The PDK used here is IHP SG13G2 with a modified .lib file: the timing, capacitance and power values were changed, while the .lef, .gds and wire RC files are unchanged. All results below are for the modified .lib, and differ from what the original PDK gives.

<file path="config.mk">
export PLATFORM = ihp-sg13g2
export DESIGN_NAME = comp_lfsr8
export DESIGN_NICKNAME = d
export VERILOG_FILES = /design/src/rtl/comp_pkg.sv /design/src/rtl/comp_lfsr8.sv
export SDC_FILE = /design/constraint.sdc
export NUM_CORES = 1
export LEC_CHECK = 0
export BUFFER_PORTS_ARGS = -buffer_cell sg13g2_buf_2
export CORE_AREA = 24 24 87 90
export DETAILED_ROUTE_END_ITERATION = 10
export DIE_AREA = 0 0 111 114
export GPL_TIMING_DRIVEN = 0
export LIB_FILES = /design/modified/sg13g2_stdcell_typ_1p20V_25C.lib
export PLACE_DENSITY = 0.48
export SYNTH_ARGS = -nofsm -noshare
export SYNTH_HDL_FRONTEND = slang
export SYNTH_SLANG_ARGS = --single-unit
</file>
<file path="constraint.sdc">
create_clock -name clk -period 0.8 [get_ports clk]
set_clock_uncertainty 0.1 [all_clocks]
set_input_delay 0 -clock clk [delete_from_list [all_inputs] [get_ports clk]]
set_output_delay 0 -clock clk [all_outputs]
set_load 0.02 [all_outputs]
</file>
<file path="src/rtl/comp_pkg.sv">
// Shared types and constants for the comparator stimulus/checker block.
package comp_pkg;

  localparam int         WIDTH_DEF     = 8;
  // Feedback taps: bits 7, 5, 4, 3.
  localparam logic [7:0] LFSR_TAPS     = 8'b1011_1000;
  localparam logic [7:0] LFSR_SEED_DEF = 8'h01;
  localparam logic [7:0] B_XOR_MASK    = 8'hA5;

  typedef enum logic [2:0] {
    S_IDLE,
    S_DRIVE,
    S_WAIT,
    S_CHECK,
    S_DONE
  } state_t;

  // An all-zero seed would lock the LFSR, so substitute the default.
  function automatic logic [7:0] seed_fix(input logic [7:0] s);
    return (s == 8'h00) ? LFSR_SEED_DEF : s;
  endfunction

  function automatic logic [7:0] bit_rev8(input logic [7:0] v);
    logic [7:0] r;
    for (int i = 0; i < 8; i++) r[i] = v[7-i];
    return r;
  endfunction

endpackage

</file>
<file path="src/rtl/comp_lfsr8.sv">
// 8-bit Fibonacci LFSR, shift left, feedback into bit 0.
module comp_lfsr8
  import comp_pkg::*;
(
  input  logic       clk,
  input  logic       rst_n,
  input  logic       load,
  input  logic [7:0] seed,
  input  logic       advance,
  output logic [7:0] state
);

  logic fb;
  assign fb = ^(state & LFSR_TAPS);

  // Load takes priority over advance; zero seed is replaced by the default.
  always_ff @(posedge clk or negedge rst_n) begin
    if (!rst_n)       state <= LFSR_SEED_DEF;
    else if (load)    state <= seed_fix(seed);
    else if (advance) state <= {state[6:0], fb};
  end

endmodule

</file>
<file path="ihp-sg13g2_excerpts/config.mk">
# From ihp-sg13g2/config.mk (excerpt)
# A value set with ?= is a default, which the design's own settings replace.
export DONT_USE_CELLS += \
sg13g2_lgcp_1 \
sg13g2_sighold \
sg13g2_slgcp_1 \
sg13g2_dfrbp_2
export IO_PLACER_V ?= Metal2
export IO_PLACER_H ?= Metal3
export CORE_MARGIN ?= 17.5
export PLACE_DENSITY ?= 0.65
export MIN_ROUTING_LAYER    ?= Metal2
export MAX_ROUTING_LAYER    ?= Metal5
</file>
<file path="ihp-sg13g2_excerpts/tech.lef">
# From ihp-sg13g2/lef/sg13g2_tech.lef (excerpt)
LAYER Metal1
  TYPE ROUTING ;
  DIRECTION HORIZONTAL ;
  PITCH 0.42 ;
  WIDTH 0.16 ;
END Metal1
LAYER Metal2
  TYPE ROUTING ;
  DIRECTION VERTICAL ;
  PITCH 0.48 ;
  WIDTH 0.20 ;
END Metal2
LAYER Metal3
  TYPE ROUTING ;
  DIRECTION HORIZONTAL ;
  PITCH 0.42 ;
  WIDTH 0.20 ;
END Metal3
LAYER Metal4
  TYPE ROUTING ;
  DIRECTION VERTICAL ;
  PITCH 0.48 ;
  WIDTH 0.20 ;
END Metal4
LAYER Metal5
  TYPE ROUTING ;
  DIRECTION HORIZONTAL ;
  PITCH 0.42 ;
  WIDTH 0.20 ;
END Metal5
# From ihp-sg13g2/lef/sg13g2_stdcell.lef (excerpt)
SITE CoreSite
  CLASS CORE ;
  SIZE 0.48 BY 3.78 ;
END CoreSite
</file>
<file path="ihp-sg13g2_excerpts/setRC.tcl">
# From ihp-sg13g2/setRC.tcl (excerpt)
# Resistance in kohm and capacitance in pF, per um of wire. Final timing uses extracted values instead.
set_layer_rc -layer Metal2 -resistance 2.53519E-03 -capacitance 1.69121E-04
set_layer_rc -layer Metal3 -resistance 1.54329E-03 -capacitance 1.82832E-04
set_layer_rc -layer Metal4 -resistance 6.31424E-04 -capacitance 1.66454E-04
set_layer_rc -layer Metal5 -resistance 6.84051E-04 -capacitance 8.57431E-05
set_wire_rc -signal -resistance 2.07259E-03 -capacitance 1.73072E-04
set_wire_rc -clock -resistance 2.48603E-03 -capacitance 1.44812E-04
</file>
<file path="ihp-sg13g2_excerpts/modified/cells.lib">
/* Modified .lib (not the original IHP SG13G2 values) */
/* Excerpt of the modified library that the flow read. Cells: for some kinds of gate, the type with
   the most instances after synthesis of run 1. It also covers part of the worst setup path after
   layout of run 1. Some of that path's arcs have their delay table, with only the index points near
   the path's slews and loads. Of an arc's conditions, only those that set its delay on the path are
   kept. Further tables are examples, with their first few index points only. Everything else is
   left out. */
/* /design/modified/sg13g2_stdcell_typ_1p20V_25C.lib (modified) */
library (sg13g2_stdcell_typ_1p20V_25C) {
  delay_model : table_lookup;
  capacitive_load_unit (1,pf);
  leakage_power_unit : "1pW";
  time_unit : "1ns";
  voltage_unit : "1V";
  nom_voltage : 1.2;
  power_lut_template (POWER_7x7ds1) {
    variable_1 : input_transition_time;
    variable_2 : total_output_net_capacitance;
  }
  lu_table_template (TIMING_DELAY_7x7ds1) {
    variable_1 : input_net_transition;
    variable_2 : total_output_net_capacitance;
  }
  power_lut_template (passive_POWER_7x1ds1) {
    variable_1 : input_transition_time;
  }
  cell (sg13g2_a21oi_1) {
    area : 9.072;
    cell_leakage_power : 59.528;
    pin (Y) {
      direction : "output";
      function : "!((A1*A2)+B1)";
      timing () {
        related_pin : "A1";
        timing_sense : negative_unate;
        timing_type : combinational;
        cell_rise (TIMING_DELAY_7x7ds1) {
          index_1 ("0.0186, 0.0966, 0.174");
          index_2 ("0.001, 0.0234");
          values ( \
            "0.0253315, 0.0964996", \
            "0.0392298, 0.114027", \
            "0.0468378, 0.128764" \
          );
        }
      }
    }
    pin (A1) {
      direction : "input";
      capacitance : 0.00322489;
    }
    pin (A2) {
      direction : "input";
      capacitance : 0.00326295;
    }
    pin (B1) {
      direction : "input";
      capacitance : 0.00307977;
    }
  }
  cell (sg13g2_buf_1) {
    area : 7.2576;
    pin (X) {
      direction : "output";
      function : "A";
      timing () {
        related_pin : "A";
        timing_sense : positive_unate;
        timing_type : combinational;
        cell_rise (TIMING_DELAY_7x7ds1) {
          index_1 ("0.0186, 0.0966");
          index_2 ("0.0234, 0.039");
          values ( \
            "0.100324, 0.138235", \
            "0.129828, 0.167801" \
          );
        }
      }
    }
    pin (A) {
      direction : "input";
      capacitance : 0.00217285;
    }
  }
  cell (sg13g2_buf_2) {
    area : 9.072;
    pin (X) {
      direction : "output";
      function : "A";
      timing () {
        related_pin : "A";
        timing_sense : positive_unate;
        timing_type : combinational;
        cell_rise (TIMING_DELAY_7x7ds1) {
          index_1 ("0.0186, 0.0966");
          index_2 ("0.001, 0.0468, 0.078");
          values ( \
            "0.0487794, 0.109796, 0.147871", \
            "0.0813523, 0.143309, 0.181343" \
          );
        }
      }
    }
    pin (A) {
      direction : "input";
      capacitance : 0.00251449;
    }
  }
  cell (sg13g2_buf_8) {
    area : 23.5872;
    cell_leakage_power : 360.199;
    pin (X) {
      direction : "output";
      function : "A";
    }
    pin (A) {
      direction : "input";
      capacitance : 0.00822315;
    }
  }
  cell (sg13g2_dfrbpq_1) {
    area : 48.9888;
    cell_leakage_power : 199.101;
    pin (Q) {
      direction : "output";
      function : "IQ";
      timing () {
        related_pin : "CLK";
        timing_sense : non_unate;
        timing_type : rising_edge;
        cell_rise (TIMING_DELAY_7x7ds1) {
          index_1 ("0.0186, 0.0966, 0.174");
          index_2 ("0.001, 0.0234, 0.039");
          values ( \
            "0.0890978, 0.126287, 0.150977", \
            "0.110513, 0.14803, 0.172786", \
            "0.125145, 0.162593, 0.187342" \
          );
        }
      }
    }
    pin (CLK) {
      direction : "input";
      capacitance : 0.00288047;
      internal_power () {
        rise_power (passive_POWER_7x1ds1) {
          index_1 ("0.0186, 0.0966, 0.174");
          values ( \
            "0.00950025, 0.00916803, 0.00919073" \
          );
        }
      }
    }
    pin (D) {
      direction : "input";
      capacitance : 0.0014764;
    }
    pin (RESET_B) {
      direction : "input";
      capacitance : 0.00529013;
    }
    ff (IQ,IQN) {
      clear : "RESET_B'";
      clocked_on : "CLK";
      next_state : "D";
    }
  }
  cell (sg13g2_dlygate4sd3_1) {
    area : 16.3296;
    pin (X) {
      direction : "output";
      function : "A";
      timing () {
        related_pin : "A";
        timing_sense : positive_unate;
        timing_type : combinational;
        cell_rise (TIMING_DELAY_7x7ds1) {
          index_1 ("0.0186, 0.0966");
          index_2 ("0.001, 0.0234");
          values ( \
            "0.300194, 0.367971", \
            "0.335532, 0.403342" \
          );
        }
      }
    }
    pin (A) {
      direction : "input";
      capacitance : 0.00144168;
    }
  }
  cell (sg13g2_inv_1) {
    area : 5.4432;
    cell_leakage_power : 34.0217;
    pin (Y) {
      direction : "output";
      function : "!(A)";
      timing () {
        related_pin : "A";
        timing_sense : negative_unate;
        timing_type : combinational;
        cell_rise (TIMING_DELAY_7x7ds1) {
          index_1 ("0.0186, 0.0966");
          index_2 ("0.001, 0.0234");
          values ( \
            "0.0137783, 0.0568809", \
            "0.0266884, 0.0853439" \
          );
        }
      }
    }
    pin (A) {
      direction : "input";
      capacitance : 0.00240866;
    }
  }
  cell (sg13g2_mux2_1) {
    area : 18.144;
    cell_leakage_power : 162.584;
    pin (X) {
      direction : "output";
      function : "(!S*A0)+(S*A1)";
      timing () {
        related_pin : "S";
        timing_sense : negative_unate;
        timing_type : combinational;
        when : "(A0 * !A1)";
        cell_fall (TIMING_DELAY_7x7ds1) {
          index_1 ("0.0966, 0.174");
          index_2 ("0.001, 0.0234");
          values ( \
            "0.103195, 0.142798", \
            "0.11596, 0.155492" \
          );
        }
      }
    }
    pin (A0) {
      direction : "input";
      capacitance : 0.00244688;
    }
    pin (A1) {
      direction : "input";
      capacitance : 0.00253846;
    }
    pin (S) {
      direction : "input";
      capacitance : 0.00444427;
    }
  }
  cell (sg13g2_nand2_1) {
    area : 7.2576;
    cell_leakage_power : 41.4353;
    pin (Y) {
      direction : "output";
      function : "!(A*B)";
      timing () {
        related_pin : "A";
        timing_sense : negative_unate;
        timing_type : combinational;
        cell_rise (TIMING_DELAY_7x7ds1) {
          index_1 ("0.0186, 0.0966, 0.174");
          index_2 ("0.001, 0.0234");
          values ( \
            "0.0211277, 0.0807801", \
            "0.0406462, 0.120447", \
            "0.0503867, 0.151876" \
          );
        }
      }
    }
    pin (A) {
      direction : "input";
      capacitance : 0.00282821;
    }
    pin (B) {
      direction : "input";
      capacitance : 0.00291856;
    }
  }
  cell (sg13g2_nor2b_1) {
    area : 9.072;
    cell_leakage_power : 48.1955;
    pin (Y) {
      direction : "output";
      function : "!(A+!B_N)";
      timing () {
        related_pin : "A";
        timing_sense : negative_unate;
        timing_type : combinational;
        cell_rise (TIMING_DELAY_7x7ds1) {
          index_1 ("0.0186, 0.0966, 0.174");
          index_2 ("0.001, 0.0234");
          values ( \
            "0.0324962, 0.154641", \
            "0.0535938, 0.187091", \
            "0.064967, 0.217858" \
          );
        }
      }
      internal_power () {
        related_pin : "B_N";
        rise_power (POWER_7x7ds1) {
          index_1 ("0.0186, 0.0966, 0.174");
          index_2 ("0.001, 0.0234");
          values ( \
            "0.00275048, 0.00285592", \
            "0.00268767, 0.00282263", \
            "0.00266665, 0.00279061" \
          );
        }
      }
    }
    pin (A) {
      direction : "input";
      capacitance : 0.00236802;
    }
    pin (B_N) {
      direction : "input";
      capacitance : 0.0018354;
    }
  }
  cell (sg13g2_o21ai_1) {
    area : 9.072;
    cell_leakage_power : 69.652;
    pin (Y) {
      direction : "output";
      function : "!((A1+A2)*B1)";
      timing () {
        related_pin : "A1";
        timing_sense : negative_unate;
        timing_type : combinational;
        cell_rise (TIMING_DELAY_7x7ds1) {
          index_1 ("0.0186, 0.0966, 0.174");
          index_2 ("0.001, 0.0234");
          values ( \
            "0.0534732, 0.178902", \
            "0.0762786, 0.204826", \
            "0.0911072, 0.227012" \
          );
        }
      }
      internal_power () {
        related_pin : "B1";
        rise_power (POWER_7x7ds1) {
          index_1 ("0.0186, 0.0966");
          index_2 ("0.001, 0.0234, 0.039");
          values ( \
            "0.00169162, 0.0022046, 0.00219698", \
            "0.00153842, 0.00196884, 0.00200777" \
          );
        }
      }
    }
    pin (A1) {
      direction : "input";
      capacitance : 0.00249495;
    }
    pin (A2) {
      direction : "input";
      capacitance : 0.00247204;
    }
    pin (B1) {
      direction : "input";
      capacitance : 0.00237513;
    }
  }
  cell (sg13g2_or4_1) {
    area : 14.5152;
    cell_leakage_power : 84.3941;
    pin (X) {
      direction : "output";
      function : "(A+B+C+D)";
      timing () {
        related_pin : "A";
        timing_sense : positive_unate;
        timing_type : combinational;
        cell_rise (TIMING_DELAY_7x7ds1) {
          index_1 ("0.0186, 0.0966");
          index_2 ("0.001, 0.0234");
          values ( \
            "0.0371525, 0.0754551", \
            "0.0608465, 0.0990649" \
          );
        }
      }
    }
    pin (A) {
      direction : "input";
      capacitance : 0.00287251;
    }
    pin (B) {
      direction : "input";
      capacitance : 0.00277184;
    }
    pin (C) {
      direction : "input";
      capacitance : 0.00273547;
    }
    pin (D) {
      direction : "input";
      capacitance : 0.00264434;
    }
  }
  cell (sg13g2_xor2_1) {
    area : 14.5152;
    cell_leakage_power : 142.309;
    pin (X) {
      direction : "output";
      function : "(A^B)";
      timing () {
        related_pin : "A";
        timing_sense : non_unate;
        timing_type : combinational;
        cell_rise (TIMING_DELAY_7x7ds1) {
          index_1 ("0.0186, 0.0966, 0.174");
          index_2 ("0.001, 0.0234");
          values ( \
            "0.0399338, 0.129654", \
            "0.0593909, 0.152162", \
            "0.071298, 0.171108" \
          );
        }
      }
    }
    pin (A) {
      direction : "input";
      capacitance : 0.00551546;
    }
    pin (B) {
      direction : "input";
      capacitance : 0.00493019;
    }
  }
}
</file>
# results with the modified .lib
* The excerpt's cells in the synthesized netlist of run 1
Instances and area:
- dfrbpq_1 | number 8, total area 391.9 um^2
- nor2b_1 | number 7, total area 63.5 um^2
- o21ai_1 | number 7, total area 63.5 um^2
- a21oi_1 | number 6, total area 54.4 um^2
- nand2_1 | number 6, total area 43.5 um^2
- mux2_1 | number 2, total area 36.3 um^2
- xor2_1 | number 2, total area 29.0 um^2
- buf_8 | number 1, total area 23.6 um^2
- or4_1 | number 1, total area 14.5 um^2
- buf_2 | number 1, total area 9.1 um^2
- inv_1 | number 1, total area 5.4 um^2
- types not in the excerpt (5) | number 5, total area 63.5 um^2
- all cells | number 47, total area 798.3 um^2

* Worst setup path after layout of run 1, arc by arc
Loads are pin plus wire capacitance. Wire resistance can move a delay away from a plain table lookup.
Start of the path: path kind input to register, arrival at the input port 0.0000 ns
Arc by arc:
- dlygate4sd3_1 | arc A -> X, edge in and out rise -> rise, input wire delay 0.0000 ns, slew at the input 0.0001 ns, load 0.0031 pF, arc delay 0.2982 ns
- buf_2 | arc A -> X, edge in and out rise -> rise, input wire delay 0.0000 ns, slew at the input 0.0304 ns, load 0.0260 pF, arc delay 0.0869 ns
- buf_2 | arc A -> X, edge in and out rise -> rise, input wire delay 0.0003 ns, slew at the input 0.0544 ns, load 0.0124 pF, arc delay 0.0789 ns
- buf_1 | arc A -> X, edge in and out rise -> rise, input wire delay 0.0001 ns, slew at the input 0.0322 ns, load 0.0330 pF, arc delay 0.1285 ns
- mux2_1 | arc S -> X, edge in and out rise -> fall, input wire delay 0.0004 ns, slew at the input 0.1216 ns, load 0.0021 pF, arc delay 0.1092 ns
End of the path: arrival 0.7026 ns, data required time 0.7665 ns, slack 0.0639 ns

# results with the modified .lib
==> results of run 1 <==
## area by class of cell
| class | count | area [um^2] |
|---|---|---|
| Fill cell | 258 | 2600 |
| Clock buffer | 3 | 27.2 |
| Buffer | 2 | 32.7 |
| Inverter | 1 | 5.44 |
| Timing Repair Buffer | 32 | 374 |
| Sequential cell | 8 | 392 |
| Multi-Input combinational cell | 36 | 368 |
## logic make-up (layout without fill, tap and decap cells)
kind of cell / count (synthesis) / count (layout) / synth area share, %
buf+inv: 3 / 38 / 4.77
compound gates: 14 / 14 / 16.1
simple gates: 17 / 17 / 20.0
mux: 2 / 2 / 4.55
flops: 8 / 8 / 49.1
xor+xnor: 3 / 3 / 5.45
## worst max-delay path, cell delays in order
cell	delay, ns
dlygate4sd3_1	0.30
buf_2	0.09
buf_2	0.08
buf_1	0.13
mux2_1	0.11
## stage by stage
stage | power [uW] | std cells
2_1_floorplan | 612 | 47
3_3_place_gp | 687 | 66
3_5_place_dp | 690 | 68
4_1_cts | 855 | 82
5_1_grt | 894 | 82
6_report | 845 | 82
## Yosys cell counts (all sizes together)
cell type / count
dfrbpq: 8
nor2b: 7
o21ai: 7
a21oi: 6
nand2: 6
buf: 2
mux2: 2
xor2: 2
a22oi: 1
inv: 1
nand2b: 1
nor2: 1
nor4: 1
or4: 1
xnor2: 1
## power groups by stage
stage          logic (uW)  clock network, uW  registers [uW]
6_report              183                140             523
3_5_place_dp          161                  0             529
3_3_place_gp          160                  0             528
4_1_cts               187                144             524
2_1_floorplan        66.2                  0             546
5_1_grt               209                156             529
## repair_timing
action,4_1_cts,5_1_grt
hold buffers,11,0
hold endpoints to repair,16,0
endpoints found under the setup margin,0,4
gates resized for setup,0,2
## layer usage
metal / GRT usage (%) / wire [um]
Metal5: 0 / 0
Metal4: 0 / 5
Metal2: 5.48 / 913
Metal3: 4.40 / 1070
## path summary, 6_finish.rpt
kind | from | endpoint | slack, ns | cells after the start
setup / recovery | load | state[1] | 0.06 | 5
max in group asynchronous | rst_n | state[3] | 0.32 | 2
hold / removal | state[0] | state[0] | 0.09 | 2
setup reg to reg | state[5] | state[0] | 0.29 | 4
hold reg to reg | state[0] | state[0] | 0.09 | 2
min in group asynchronous | rst_n | state[4] | 0.27 | 2
## cells in the final DEF, fill, tap and decap left out
cell type | synthesis | routed
a21oi_1 | 6 | 6
buf_1 | 0 | 1
o21ai_1 | 7 | 7
or4_1 | 1 | 1
xnor2_1 | 1 | 1
nor4_2 | 1 | 1
buf_2 | 1 | 23
nand2_1 | 6 | 6
nand2b_1 | 1 | 1
buf_8 | 1 | 1
buf_4 | 0 | 1
inv_1 | 1 | 1
a22oi_1 | 1 | 1
dlygate4sd3_1 | 0 | 11
xor2_1 | 2 | 2
mux2_1 | 2 | 2
nor2_1 | 1 | 1
nor2b_1 | 7 | 7
dfrbpq_1 | 8 | 8
==> qor.yml, run 1 <==
yosys:
  ys_warn_count: 1
  yosys.area.top_type_share_pct: 49.1
  yosysTopAreaCell: "dfrbpq_1"
  syn_area_um2: 798
  top_post_synthesis_cells_by_area: "dfrbpq_1, nor2b_1, o21ai_1"
  syn_inst: 47
  post_synth_num_cell_types: 16
  syn-num-nets: 59
  synth.ff_latch_count: 8
  sequential_share_of_the_synthesized_area_pct: 49.1
  post_synthesis_average_cell_area_um2: 17.0
floorplanning:
  floorplan.io_pins: 20
  floorplan.die.height_um: 114
  die_area_um2: 12700
  number_of_core_rows: 16
  die_w_um: 111
  floorplan.tapcells: 0
  start_util_pct: 21.0
  core_region_area_um2: 3800
clocking:
  max-clock-path-buffers: 2
  root_buffer: "buf_2"
  clock-sinks: 8
  post-cts-setup-buffers: 0
  total_cts_buffers: 3
  cts_htree_levels: 1
  insertion_delay_ns: 0.13
  tritoncts_clock_tree: "built"
  clock_input_transition_at_the_sequential_cells_of_the_worst_setup_and_hold_paths_ns: 0.04
layout:
  max_flop_register: "state"
  layout.cell_area.non_filler_um2: 1200
  antenna-diode-count: 0
  reg_top3: "state x8"
  final_util_pct: 31.5
  largest_register_ffs: 8
  final_layout_size_suffix_gt1_share_pct: 31.7
  layout-area-overhead-vs-synth_pct: 50.2
  final_nets: 96
sta:
  final.setup.worst_slack_ns: 0.0639
  max_slew.worst_pin.slew_ns: 0.122
  final_critical_path_share_of_the_clock_period_pct: 92.0
  worst_slew_margin_rel_pct: 95.1
  post-route-min-period_ns: 0.736
  setup_viol: 0
  rsz_0062_raised_after_global_routing: "false"
  hold_violations: 0
  slew_viol_final: 0
  max_clock_freq_ghz: 1.36
  fanout_violations: 0
  hold-worst-slack_ns: 0.0892
  fin_tns_setup_ns: 0
detailed_routing:
  first_pass_iters: 3
  avgRoutedWirePerCell_um: 24.3
  drt_wl_total_um: 1990
  antenna_left: 0
  route.vias.total: 436
  drt_iter0_markers: 35
  drc_errors: 0
  avgViaCountPerCell: 5.32
place:
  pre_cts_ws_ns: 0.201
  hpwl_um: 1580
  routabilityCongestion: 0.515
  place_area_um2: 985
  numPortBuffers: 19
worst_setup_path:
  worst_ep_required_time_ns: 0.77
  worstSetupStartpointType: "primary input"
  worstPathMaxFanout: 8
  worstSetupEndpointType: "flop"
  kind_of_critical_path: "primary input to flop"
  cp_data_arrival_time_ns: 0.70
power_and_ir_drop:
  internal-power_uw: 648
  peakVddDrop_mv: 1.85
  clock_power_share_pct: 16.5
  seqPwrFrac_pct: 61.9
  power_density_nw_per_um2: 705
  netSwitchingPower_uw: 197
  power.switching_fraction_pct: 23.3
  share_comb_of_total_power_pct: 21.6
  leakagePower_uw: 0.0838
global_routing:
  grt_pass1_wl_um: 3230
  pin_count_of_the_biggest_net_entering_global_routing: 9
  antenna_found_initial: 0
  globalRouteTotalUtil_pct: 2.44
  grt_remaining_overflow: 0
  number_of_global_route_vias_before_repair: 519
flow_run:
  maxCapViolations: 0
worst_hold_path:
  min-delay-path-class: "flop to flop"
outcome:
  outcome: "finished clean"
Note: power is estimated with default switching activity, not from simulation.
==> inputs of run 2 (changes only) <==
--- a/config.mk
+++ b/config.mk
@@ -12,6 +12,8 @@
 export GPL_TIMING_DRIVEN = 0
 export LIB_FILES = /design/modified/sg13g2_stdcell_typ_1p20V_25C.lib
 export PLACE_DENSITY = 0.48
+export RECOVER_POWER = 100
+export SLEW_MARGIN = 20
 export SYNTH_ARGS = -nofsm -noshare
 export SYNTH_HDL_FRONTEND = slang
 export SYNTH_SLANG_ARGS = --single-unit
# results with the modified .lib
==> qor.yml, run 2 (same netlist as run 1, synthesis figures left out) <==
worst_setup_path:
  worst_ep_required_time_ns: 0.77
  critical_path.reg2reg.startpoint: "state[5]"
  worstSetupStartpointType: "primary input"
  kind_of_critical_path: "primary input to flop"
  r2r.worst_path.cells: 4
  worst_r2r_endpoint: "state[0]"
  cp-endpoint: "state[1]"
  cp_data_arrival_time_ns: 0.70
  worstSetupEndpointType: "flop"
  worstPathMaxFanout: 8
  crit_path_start: "load"
  minimum_setup_slack_among_reg_to_reg_paths_ns: 0.29
place:
  hpwl_um: 1580
  routabilityCongestion: 0.515
  placed_cells: 68
  numPortBuffers: 19
sta:
  max_clock_freq_ghz: 1.35
  hold_violations: 0
  max_slew.worst_pin.slew_ns: 0.203
  fin_tns_setup_ns: 0
  setup_viol: 0
  slew_viol_final: 0
  rsz_0062_raised_after_global_routing: "false"
  post-route-min-period_ns: 0.738
  hold-worst-slack_ns: 0.0892
  worst_slew_margin_rel_pct: 91.9
  final_critical_path_share_of_the_clock_period_pct: 92.3
  fanout_violations: 0
floorplanning:
  core_region_area_um2: 3800
  floorplan.tapcells: 0
  die_area_um2: 12700
  die_w_um: 111
  floorplan.die.height_um: 114
  number_of_core_rows: 16
  start_util_pct: 21.0
  floorplan.io_pins: 20
layout:
  reg_top3: "state x8"
  stdcell_count: 82
  layout-area-overhead-vs-synth_pct: 48.2
  final_util_pct: 31.1
  final_nets: 96
  final_layout_size_suffix_gt1_share_pct: 20.7
  largest_register_ffs: 8
  max_flop_register: "state"
  mostFrequentLayoutCell: "buf_2"
  mostFrequentLayoutCells: "buf_2, dlygate4sd3_1, buf_1, dfrbpq_1"
  antenna-diode-count: 0
detailed_routing:
  metal3RoutedLength_um: 1060
  metal4_wirelength_um: 8
  drc_errors: 0
  drt_iter0_markers: 34
  drt_wl_total_um: 1970
  route.vias.total: 430
  wl_metal2_um: 903
  antenna_left: 0
  avgRoutedWirePerCell_um: 24.0
  avgViaCountPerCell: 5.24
  first_pass_iters: 2
flow_run:
  maxCapViolations: 0
global_routing:
  antenna_found_initial: 0
  number_of_global_route_vias_before_repair: 519
  grt_remaining_overflow: 0
  globalRouteTotalUtil_pct: 2.44
  grt_pass1_wl_um: 3230
  pin_count_of_the_biggest_net_entering_global_routing: 9
power_and_ir_drop:
  leakagePower_uw: 0.0839
  peakVddDrop_mv: 1.85
  power_density_nw_per_um2: 708
  design_power_total_uw: 837
outcome:
  outcome: "finished clean"
clocking:
  cts_htree_levels: 1
  total_cts_buffers: 3
  post-cts-setup-buffers: 0
  max-clock-path-buffers: 2
  root_buffer: "buf_2"
  insertion_delay_ns: 0.13
  clock_input_transition_at_the_sequential_cells_of_the_worst_setup_and_hold_paths_ns: 0.04
  clock-sinks: 8
  tritoncts_clock_tree: "built"
worst_hold_path:
  min-delay-path-class: "flop to flop"
==> run 2: changes by cell type in the layout (fill, tap and decap cells not counted) <==
| cell | change |
|---|---|
| buf_1 | +9 |
| buf_2 | -9 |
==> run 2: worst max-delay path, cell delays in order <==
cell	delay (ns)
dlygate4sd3_1	0.30
buf_2	0.09
buf_2	0.08
buf_1	0.13
mux2_1	0.11
==> run 2: power by group <==
group / internal, uW / switching [uW]
logic: 81.1 / 94.3
clock network: 56.4 / 83.1
registers: 503 / 19.1
==> run 2: worst min path at each step <==
stage / startpoint / endpoint / slack, ns / cells past startpoint
finish: state[0] / state[0] / 0.09 / 2
global route: state[0] / state[0] / 0.11 / 2
CTS: state[0] / state[0] / 0.09 / 2
detailed placement: seed[5] / state[5] / 0.04 / 3
global placement: seed[1] / state[1] / 0.04 / 2
floorplan: rst_n / state[0] / -0.04 / 0
==> run 2: per-layer routing <==
metal / GRT usage (%) / part of all wire [%]
Metal2: 5.48 / 46
Metal4: 0 / 0.41
Metal5: 0 / 0
Metal3: 4.40 / 54
==> run 2: repair_timing <==
item                                   in CTS  in global routing
setup endpoints to repair                   0                  4
endpoints found under the hold margin      16                  0
resized for setup                           0                  2
hold buffers                               11                  0
==> run 2: final cells by class <==
cell class | instances | area, um^2
Sequential cell | 8 | 392
Buffer | 2 | 32.7
Timing Repair Buffer | 32 | 357
Fill cell | 260 | 2620
Clock buffer | 3 | 27.2
Inverter | 1 | 5.44
Multi-Input combinational cell | 36 | 368
==> run 2: stage by stage <==
stage | instance area [um^2] | setup WS (ns)
5_1_grt | 1180 | 0.0111
3_5_place_dp | 985 | 0.201
2_1_floorplan | 798 | 0.291
6_report | 1180 | 0.0616
4_1_cts | 1190 | 0.0169
3_3_place_gp | 971 | 0.287
==> inputs of run 3 (changes only) <==
==> constraint.sdc (replaced) <==
create_clock -name clk -period 0.9 [get_ports clk]
set_clock_uncertainty 0.1 [all_clocks]
set_input_delay 0 -clock clk [delete_from_list [all_inputs] [get_ports clk]]
set_output_delay 0 -clock clk [all_outputs]
set_load 0.02 [all_outputs]
# results with the modified .lib
==> qor.yml, run 3 (same netlist as run 1, synthesis figures left out) <==
detailed_routing:
  metal4_wirelength_um: 6
  drt_iter0_markers: 56
  wl_metal2_um: 947
  metal3RoutedLength_um: 1120
  drc_errors: 0
  first_pass_iters: 4
  drt_wl_total_um: 2070
  route.vias.total: 470
  avgViaCountPerCell: 5.16
  antenna_left: 0
  avgRoutedWirePerCell_um: 22.8
layout:
  final_nets: 105
  reg_top3: "state x8"
  mostFrequentLayoutCells: "dlygate4sd3_1, buf_1, buf_2, dfrbpq_1"
  mostFrequentLayoutCell: "dlygate4sd3_1"
  max_flop_register: "state"
  final_layout_size_suffix_gt1_share_pct: 11.0
  antenna-diode-count: 0
  layout-area-overhead-vs-synth_pct: 62.5
  stdcell_count: 91
  largest_register_ffs: 8
  final_util_pct: 34.1
power_and_ir_drop:
  power_density_nw_per_um2: 587
  leakagePower_uw: 0.0806
  peakVddDrop_mv: 1.61
worst_setup_path:
  crit_top_cell: "dlygate4sd3_1"
  crit_path_start: "seed[0]"
  crit_path_cell_trace: "dlygate4sd3_1 > buf_2 > nand2b_1 > dlygate4sd3_1 > o21ai_1"
  critical_path.reg2reg.startpoint: "state[0]"
  cpMaxStageDelayCell: "dlygate4sd3_1"
  worstPathMaxFanout: 1
  critical_path.top_delay_family: "buffers and inverters"
  kind_of_critical_path: "primary input to flop"
  max_stage_delay_ns: 0.33
  cp_data_arrival_time_ns: 0.84
  worstSetupEndpointType: "flop"
  worstSetupStartpointType: "primary input"
  cp.buffers_inverters: 3
  worst_ep_required_time_ns: 0.86
sta:
  post-route-min-period_ns: 0.879
  setup_viol: 0
  fin_tns_setup_ns: 0
  fanout_violations: 0
  slew_viol_final: 0
  hold-worst-slack_ns: 0.0946
  max_slew.worst_pin.slew_ns: 0.209
  final_critical_path_share_of_the_clock_period_pct: 97.6
  worst_slew_margin_rel_pct: 91.7
  rsz_0062_raised_after_global_routing: "false"
  hold_violations: 0
  max_clock_freq_ghz: 1.14
place:
  routabilityCongestion: 0.515
  hpwl_um: 1580
  numPortBuffers: 19
  placed_cells: 68
floorplanning:
  floorplan.io_pins: 20
  start_util_pct: 21.0
  die_area_um2: 12700
  number_of_core_rows: 16
  floorplan.die.height_um: 114
  floorplan.tapcells: 0
  core_region_area_um2: 3800
  die_w_um: 111
worst_hold_path:
  timing.hold.worst.start: "state[0]"
  min-delay-path-class: "flop to flop"
clocking:
  root_buffer: "buf_2"
  max-clock-path-buffers: 2
  insertion_delay_ns: 0.13
  tritoncts_clock_tree: "built"
  clock-sinks: 8
  cts_htree_levels: 1
  cts_resized: 0
  total_cts_buffers: 3
  clock_input_transition_at_the_sequential_cells_of_the_worst_setup_and_hold_paths_ns: 0.04
global_routing:
  antenna_found_initial: 0
  pin_count_of_the_biggest_net_entering_global_routing: 9
  number_of_global_route_vias_before_repair: 564
  grt_remaining_overflow: 0
  globalRouteTotalUtil_pct: 2.54
  grt_pass1_wl_um: 3410
outcome:
  outcome: "finished clean"
flow_run:
  maxCapViolations: 0
==> run 3: repair_timing <==
action / 4_1_cts / 5_1_grt
endpoints found under the hold margin: 16 / 0
setup buffers: 0 / 0
hold buffers: 20 / 0
==> run 3: cell type report <==
| type | count | area, um^2 |
|---|---|---|
| fillers | 263 | 2510 |
| repair buffers | 41 | 488 |
| flip-flops and latches | 8 | 392 |
| multi-input cells | 36 | 368 |
| clock buffers | 3 | 27.2 |
| plain buffers | 2 | 16.3 |
| inverters | 1 | 5.44 |
==> run 3: worst register-to-register path: cells and delay by family (launching register included) <==
| kind | cells | stage delay (ns) |
|---|---|---|
| buffers and inverters | 2 | 0.34 |
| DFF | 1 | 0.11 |
| muxes | 2 | 0.12 |
==> run 3: worst paths after layout <==
check / end / slack, ns / cells after the start
worst min register to register: state[0] / 0.09 / 2
min in group asynchronous: state[4] / 0.35 / 2
max in group asynchronous: state[0] / 0.34 / 2
worst max register to register: state[1] / 0.17 / 4
worst min-delay path: state[0] / 0.09 / 2
worst max-delay path: state[0] / 0.02 / 5
==> run 3: routing by layer <==
layer,vias to the layer above,track usage (%),part of all wire [%]
Metal3,4,4.60,54
Metal4,0,0,0.29
Metal2,210,5.67,46
Metal1,256,-,-
Metal5,-,0,0
==> run 3: power by group <==
| group | internal [uW] | total [uW] | switching [uW] |
|---|---|---|---|
| clock network | 50.1 | 125 | 74.5 |
| registers | 447 | 465 | 17.2 |
| logic | 85.6 | 172 | 86.1 |
| total | 583 | 761 | 178 |
==> run 3: metrics by stage <==
stage | instance area (um^2) | power, uW | setup WS (ns)
after floorplan | 798 | 544 | 0.391
final | 1300 | 761 | 0.0214
after global routing | 1300 | 803 | 0.00212
after CTS | 1340 | 781 | 0.0381
after detailed placement | 985 | 613 | 0.301
after global placement | 971 | 611 | 0.387
